<file path="src/rtl/sig_div.sv">
// Sequential restoring divider for half-precision significands: q = ({azero,a}<<13) / {bzero,b}, one quotient bit per cycle.
// Optional build macro SIGDIV_EARLY_EXIT_EN: finish as soon as the remaining work can only produce zero quotient bits.
module sig_div (
    input  logic        CLK,
    input  logic        RST,
    input  logic        start,
    input  logic [9:0]  a,
    input  logic [9:0]  b,
    input  logic        azero,
    input  logic        bzero,
    output logic [23:0] q,
    output logic [10:0] rem,
    output logic        sticky,
    output logic        dz,
    output logic        busy,
    output logic        done
);

    typedef enum logic {IDLE, CALC} state_t;

    state_t      state_reg;
    logic [23:0] d_reg;
    logic [23:0] qw_reg;
    logic [10:0] bb_reg;
    logic [10:0] r_reg;
    logic [4:0]  cnt_reg;

    logic [11:0] r_shift;
    logic [11:0] r_next;
    logic        q_bit;
    logic [23:0] d_next;
    logic [23:0] qw_next;
    logic [23:0] q_final;
    logic [4:0]  cnt_next;
    logic        finish;

    // The partial remainder always stays below the divisor, so 11 stored bits suffice.
    always_comb begin
        r_shift  = {r_reg, d_reg[23]};
        q_bit    = (r_shift >= {1'b0, bb_reg});
        r_next   = q_bit ? (r_shift - {1'b0, bb_reg}) : r_shift;
        d_next   = {d_reg[22:0], 1'b0};
        qw_next  = {qw_reg[22:0], q_bit};
        cnt_next = cnt_reg - 5'd1;
`ifdef SIGDIV_EARLY_EXIT_EN
        finish   = (cnt_next == 5'd0) || ((r_next == 12'd0) && (d_next == 24'd0));
        q_final  = qw_next << cnt_next;
`else
        finish   = (cnt_next == 5'd0);
        q_final  = qw_next;
`endif
    end

    always_ff @(posedge CLK or negedge RST) begin
        if (!RST) begin
            state_reg <= IDLE;
            d_reg     <= '0;
            qw_reg    <= '0;
            bb_reg    <= '0;
            r_reg     <= '0;
            cnt_reg   <= '0;
            q         <= '0;
            rem       <= '0;
            sticky    <= 1'b0;
            dz        <= 1'b0;
            busy      <= 1'b0;
            done      <= 1'b0;
        end else begin
            done <= 1'b0;
            case (state_reg)
                IDLE: begin
                    if (start) begin
                        if ({bzero, b} == 11'd0) begin
                            q      <= 24'hFFFFFF;
                            rem    <= '0;
                            sticky <= 1'b0;
                            dz     <= 1'b1;
                            done   <= 1'b1;
                        end else begin
                            d_reg     <= {azero, a, 13'b0};
                            bb_reg    <= {bzero, b};
                            r_reg     <= '0;
                            qw_reg    <= '0;
                            cnt_reg   <= 5'd24;
                            busy      <= 1'b1;
                            state_reg <= CALC;
                        end
                    end
                end
                CALC: begin
                    d_reg   <= d_next;
                    r_reg   <= r_next[10:0];
                    qw_reg  <= qw_next;
                    cnt_reg <= cnt_next;
                    if (finish) begin
                        state_reg <= IDLE;
                        busy      <= 1'b0;
                        done      <= 1'b1;
                        q         <= q_final;
                        rem       <= r_next[10:0];
                        sticky    <= |r_next;
                        dz        <= 1'b0;
                    end
                end
                default: state_reg <= IDLE;
            endcase
        end
    end

endmodule
</file>
<file path="config.mk">
export PLATFORM = asap7
export DESIGN_NAME = sig_div
export DESIGN_NICKNAME = d
export VERILOG_FILES = /design/src/rtl/sig_div.sv
export SDC_FILE = /design/constraint.sdc
export NUM_CORES = 1
export LEC_CHECK = 0
export ABC_AREA = 1
export BUFFER_PORTS_ARGS = -buffer_cell BUFx2_ASAP7_75t_R
export CAP_MARGIN = 10
export CELL_PAD_IN_SITES_DETAIL_PLACEMENT = 2
export CELL_PAD_IN_SITES_GLOBAL_PLACEMENT = 2
export CORE_MARGIN = 1.5
export CORE_UTILIZATION = 32
export CORNER = WC
export CTS_BUF_LIST = BUFx16f_ASAP7_75t_R
export CTS_CLUSTER_SIZE = 24
export DETAILED_ROUTE_END_ITERATION = 7
export MAX_ROUTING_LAYER = M5
export PLACE_DENSITY_LB_ADDON = 0.1
export REMOVE_ABC_BUFFERS = 1
export SLEW_MARGIN = 25
export SYNTH_ARGS = -nofsm -noshare
export SYNTH_HDL_FRONTEND = slang
export SYNTH_SLANG_ARGS = --single-unit
</file>
<file path="constraint.sdc">
# times in ps, capacitances in fF
create_clock -name CLK -period 1120 [get_ports CLK]
set_clock_uncertainty 10 [all_clocks]
set_input_delay 112 -clock CLK [delete_from_list [all_inputs] [get_ports CLK]]
set_output_delay 112 -clock CLK [all_outputs]
set_load 5 [all_outputs]
</file>
==> results of run 1 <==
==> area by class of cell <==
| class | count | area, µm² |
|---|---|---|
| well taps | 116 | 3.38 |
| clock inverters | 7 | 1.28 |
| multi-input cells | 298 | 34.9 |
| clock buffers | 9 | 2.89 |
| inverters | 93 | 4.13 |
| repair buffers | 72 | 5.80 |
| fillers | 1440 | 152 |
| tie cells | 101 | 4.42 |
| flip-flops and latches | 101 | 38.3 |
==> how the worst max path moves through the flow <==
stage | end | slack [ps] | depth (start not counted)
2_1_floorplan | sticky | 102 | 7
3_3_place_gp | sticky | 415 | 7
3_5_place_dp | q[2] | 398 | 8
4_1_cts | q[2] | 399 | 8
5_1_grt | q[4] | 365 | 8
6_report | q[4] | 409 | 8
==> worst max-delay path: cells and delay by family (launching register included) <==
kind,cells,cell delay (ps)
buffers and inverters,4,241
flip-flops,1,149
AO/OA/AOI/OAI,2,83
AND/OR/NAND/NOR,2,184
==> power by group through the flow <==
stage	combinational [µW]	sequential [µW]	clock (µW)
final	332	192	82.0
after global routing	352	196	86.1
after CTS	337	193	83.4
after detailed placement	336	194	0
after global placement	333	193	0
after floorplan	283	188	0
==> synthesized netlist by cell type, drive strengths merged, types with 4 or more instances <==
cell	number	area, µm²
XNOR2	10	1.66
AO21	31	2.71
AOI21	20	2.33
NAND3	8	1.41
AOI22	26	3.79
OR3	4	0.350
BUF	30	2.51
NAND2	33	3.18
DFFASRHQN	101	38.3
NOR2	61	5.51
AOI221	4	0.816
INV	93	4.13
XOR2	13	2.08
AND2	10	0.875
OAI22	26	3.79
OAI21	25	2.92
AO22	12	1.57
==> stage by stage <==
stage | utilization | instance area [µm²] | power, µW | std cells | setup WS (ps)
6_report | 0.385 | 95.1 | 606 | 797 | 409
4_1_cts | 0.384 | 94.7 | 613 | 795 | 399
2_1_floorplan | - | 81.7 | 471 | 593 | 102
5_1_grt | 0.385 | 95.1 | 634 | 797 | 365
3_5_place_dp | 0.367 | 90.6 | 530 | 779 | 398
3_3_place_gp | 0.365 | 90.1 | 526 | 777 | 415
==> per-layer routing <==
metal  part of all wire  GRT usage  vias up
M7                    0          -        -
M3                 0.50      0.126      145
M2                 0.43      0.141     3010
M6                    0          -        0
M1                    -          -     1893
M5                0.024     0.0138        0
M4                0.049     0.0204       39
==> layout by cell type, fill, tap and decap left out, drive strengths merged <==
cell	n
XNOR2	10
OAI22	26
OR2	1
AOI22	26
BUF	81
XOR2	13
AO22	12
NAND3	8
FA	1
AO21	31
AO32	3
AOI221	4
OR4	2
AOI21	20
NOR3	1
INV	97
TIEHI	101
NAND2	33
OAI21	25
OR5	1
AND3	2
MAJ	1
OR3	4
NOR2	61
AND2	10
DFFASRHQN	101
CKINVDC	3
OA21	3
==> logic make-up after synthesis <==
family	synth area share
AOI/OAI and AO/OA	0.233
adders and majority gates	0.00420
xor gates and xnor gates	0.0469
and+or+nand+nor	0.153
other	0.000548
buffers and inverters	0.0831
DFF	0.480
==> summary.md, run 1 <==
| Metric | Value |
|---|---|
| Status | `completed` |
| Register area share after synthesis | `0.480` |
| NumNets Final | `702` |
| Routed wire length per instance | `2.16 µm` |
| Max reg flops | `24` |
| Worst setup slack for register-to-register paths | `409 ps` |
| Total congestion overflow after global routing | `0` |
| Post-Synthesis Cells | `523` |
| Slowest cell on the critical path | `DFFASRHQNx1` |
| Number of violations of the max-capacitance limit | `0` |
| Number of max-slew violations in the final report | `0` |
| Number of I/O port buffers | `63` |
| Share of layout cells above drive strength 1 | `0.200` |
| Detailed-routed wire length on M3 | `858 µm` |
| Number of warnings reported in the yosys synthesis log | `1` |
| Part of the cycle the worst path needs | `0.635` |
| Die area | `353 µm²` |
| Fmax | `1410 MHz` |
| Worst flop-to-flop path startpoint | `state_reg` |
| Iter 0 DRT Violations | `52` |
| Smallest hold slack | `53.5 ps` |
| Vias in the first global route | `5153` |
| Critical path class | `reg2reg` |
| CTS root buffer | `BUFx16f` |
| Global Route Usage Sum | `0.0802` |
| Combinational fraction of design power | `0.548` |
| Final setup viols | `0` |
| Net switching fraction of the power | `0.453` |
| Core Footprint | `247 µm²` |
| Most prevalent standard cell on the critical path | `BUFx10` |
| Class of the tightest hold or removal check | `in2async` |
| Average footprint of a synthesized cell | `0.153 µm²` |
| Number of antenna diodes | `0` |
| Sum of routed wire segments on M2 | `735 µm` |
| Sink Count | `101` |
| Launching instance or port of the critical path | `state_reg` |
| CTS hold repair buffers | `0` |
| CP Max Fanout | `13` |
| Starting utilization of the core area | `0.323` |
| Switching power | `274 µW` |
| Final period demand of the worst path | `711 ps` |
| R2r worst-path depth | `8` |
| Overall via count from detail_route | `5087` |
| Post-DP HPWL | `1.32 mm` |
| Slowest stage delay, CP | `149 ps` |
| Max-Slew Margin vs Limit | `0.308` |
| Count of unresolved DRC violations after routing | `0` |
| Count of distinct cell types in the synthesized netlist | `36` |
| Clock transition at the registers of the reported paths | `23 ps` |
| Internal power | `331 µW` |
| Power density normalized to cell area | `6370 mW/mm²` |
| Clock insertion delay at the later pin of the skew report | `69 ps` |
| Largest voltage drop on the vdd net | `1.88 mV` |
| Transition at the pin with the smallest max-transition slack | `221 ps` |
| Detail Route Antenna Nets | `0` |
| Critical R2R Capture | `q[4]` |
| Worst setup SP type | `register` |
| TNS Setup | `0 ps` |
| Maximum clock path buffer count | `2` |
| Pin count of the biggest net entering global routing | `66` |
| Worst path required time | `1140 ps` |
| Critical Path AT | `731 ps` |
| Routed vias/inst | `6.38` |
| M4 WL post-DR | `84 µm` |
| Register bit total from synthesis | `101` |
| Proportion of power drawn by the clock network | `0.135` |
| Setup bufs post-CTS | `0` |
| Die extent in x | `18.8 µm` |
| Async set-or-reset flop fraction in the synthesized netlist | `1.00` |
| TritonCTS Buffers | `9` |
| Prevailing post-synth register cell | `DFFASRHQNx1` |
| Global-route wire length before repair | `2.73 mm` |
| Site row count | `58` |
| RSZ-0062 raised after global routing | `false` |
| Sequence of cells on the critical path | `OR3x1 > NOR2x1 > INVx1 > OAI21x1 > INVx2 > BUFx10 > BUFx10 > AOI22x1` |
| Synth-to-layout area growth | `19.1%` |
| Final-report hold violation count | `0` |
| Sequential Power Share | `0.316` |
| Wirelength, routed | `1.72 mm` |
| Post-CTS sizing | `0` |
| Floorplan die height | `18.8 µm` |
| P_leak | `0.793 µW` |
| Boundary pin count | `64` |
| Clock tree from TritonCTS | `done` |
| Router iterations before antenna repair | `2` |
| H-tree Lvls | `3` |
| Area of the mapped netlist | `79.8 µm²` |
| RD Place Congestion | `0.573` |
| Element type at the critical path end | `register` |
No activity file was read; power rests on OpenSTA's default activity.
==> run 2: changes to the inputs <==
- clock period: 1120 -> 620 ps (I/O delays scaled with it)
==> run 2 against run 1 <==
Against the previous run:
- maximum frequency rose by 22%
- critical path type unchanged
- worst hold slack lost 40 ps
- worst setup slack got worse by 370 ps
- sequential share of layout area shrank 0.49 points
- highest routed layer unchanged
- final cell count grew 1.8%
==> summary.md, run 2 (synthesized netlist as in run 1, its figures left out) <==
| Metric | Value |
|---|---|
| Overall via count from detail_route | `5170` |
| Worst setup SP type | `register` |
| Slowest cell on the critical path | `DFFASRHQNx1` |
| Class of the tightest hold or removal check | `in2reg` |
| Element type at the critical path end | `register` |
| TritonCTS Buffers | `9` |
| CP Max Fanout | `8` |
| Top routing layer used | `M5` |
| Post-CTS sizing | `0` |
| Power density normalized to cell area | `11600 mW/mm²` |
| Critical Path AT | `609 ps` |
| Worst path required time | `644 ps` |
| Critical path class | `reg2reg` |
| Highest-count cells in the layout ignoring fill and taps | `DFFASRHQNx1 (101), TIEHIx1 (101), INVx1 (89)` |
| RD Place Congestion | `0.586` |
| Routed vias/inst | `6.37` |
| Status | `completed` |
| RSZ-0062 raised after global routing | `false` |
| P_leak | `0.817 µW` |
| Number of I/O port buffers | `63` |
| Detail Route Antenna Nets | `0` |
| Site row count | `58` |
| Routed wire length per instance | `2.25 µm` |
| Most prevalent standard cell on the critical path | `OAI21x1` |
| Largest voltage drop on the vdd net | `3.35 mV` |
| Final setup viols | `0` |
| Count of unresolved DRC violations after routing | `0` |
| Max-Slew Margin vs Limit | `0.343` |
| Sequence of cells on the critical path | `INVx1 > NOR2x1 > OAI21x1 > OAI21x1 > AOI21x1 > NAND2x2 > BUFx2 > AOI21x1 > NOR2x1 > NAND3x1 > OAI21x1 > NAND2x2` |
| Pin count of the biggest net entering global routing | `59` |
| Detailed-routed wire length on M3 | `913 µm` |
| Floorplan die height | `18.8 µm` |
| Maximum clock path buffer count | `2` |
| Fmax | `1710 MHz` |
| Critical path's top delay family | `compound AO/OA/AOI/OAI gates` |
| Starting utilization of the core area | `0.323` |
| NumNets Final | `716` |
| Number of violations of the max-capacitance limit | `0` |
| Global-route wire length before repair | `2.87 mm` |
| Smallest hold slack | `13.7 ps` |
| Final period demand of the worst path | `585 ps` |
| CTS root buffer | `BUFx16f` |
| Wirelength, routed | `1.83 mm` |
| Total congestion overflow after global routing | `0` |
| Transition at the pin with the smallest max-transition slack | `210 ps` |
| Sum of routed wire segments on M2 | `767 µm` |
| Slowest stage delay, CP | `127 ps` |
| Final-report hold violation count | `0` |
| Part of the cycle the worst path needs | `0.943` |
| Synth-to-layout area growth | `20.5%` |
| Boundary pin count | `64` |
| Iter 0 DRT Violations | `64` |
| Clock transition at the registers of the reported paths | `20 ps` |
| TNS Setup | `0 ps` |
| H-tree Lvls | `3` |
| Crit path buf inv count | `2` |
| Vias in the first global route | `5142` |
| Clock insertion delay at the later pin of the skew report | `70 ps` |
| Share of layout cells above drive strength 1 | `0.217` |
| Max reg flops | `24` |
| Core Footprint | `247 µm²` |
| Die extent in x | `18.8 µm` |
| M4 WL post-DR | `95 µm` |
| Hold depth | `3` |
| Sink Count | `101` |
| Global Route Usage Sum | `0.0842` |
| R2r worst-path depth | `12` |
| Clock tree from TritonCTS | `done` |
| Router iterations before antenna repair | `3` |
| Die area | `353 µm²` |
| # fillers | `1443` |
| Post-DP HPWL | `1.36 mm` |
| Post-route core utilization | `0.390` |
| Number of max-slew violations in the final report | `0` |
| Number of antenna diodes | `0` |
| Total stage count of the critical path | `12` |
## run 2: timing repair
item,4_1_cts,5_1_grt
setup buffers,0,0
hold endpoints to repair,0,2
hold buffers,0,2
## run 2: final timing paths
kind                           start   endpoint  slack [ps]
setup / recovery           bb_reg[9]     sticky          35
hold / removal                  a[8]  d_reg[21]          14
setup reg to reg           bb_reg[9]     sticky          35
hold reg to reg            d_reg[20]  d_reg[21]          72
max in group asynchronous        RST   r_reg[6]         454
min in group asynchronous        RST      q[11]          27
## run 2: where the power goes
group	switching (µW)	leakage (µW)	internal, µW
clock network	70.1	0.0799	85.5
logic	358	0.489	261
registers	80.4	0.248	259
total	508	0.817	605
## run 2: layout make-up
| class | instances | area [µm²] | share of cell area |
|---|---|---|---|
| flip-flops and latches | 101 | 38.3 | 0.398 |
| multi-input cells | 298 | 34.9 | 0.363 |
| repair buffers | 86 | 7.03 | 0.0730 |
| tie cells | 101 | 4.42 | 0.0459 |
| inverters | 93 | 4.13 | 0.0429 |
| well taps | 116 | 3.38 | 0.0351 |
| clock buffers | 9 | 2.89 | 0.0300 |
| clock inverters | 7 | 1.22 | 0.0127 |
## run 2: layer usage
| metal | up-vias | global-route usage |
|---|---|---|
| M7 | - | - |
| M6 | 0 | - |
| M5 | 0 | 0.0165 |
| M4 | 39 | 0.0199 |
| M3 | 151 | 0.131 |
| M2 | 3059 | 0.149 |
| M1 | 1921 | - |
## run 2: through the flow
step | worst slack, ps | area, µm² | cells | total power (µW)
3_5_place_dp | 29.7 | 91.3 | 791 | 967
3_3_place_gp | 43.8 | 91.3 | 791 | 957
5_1_grt | 6.03 | 96.2 | 811 | 1170
6_report | 35.0 | 96.2 | 811 | 1110
2_1_floorplan | -398 | 81.7 | 593 | 851
4_1_cts | 27.7 | 95.5 | 807 | 1130
## run 2: tightest hold or removal path, cell delays in order
cell and delay [ps]:
BUFx2 24, AOI21x1 17, OAI21x1 11
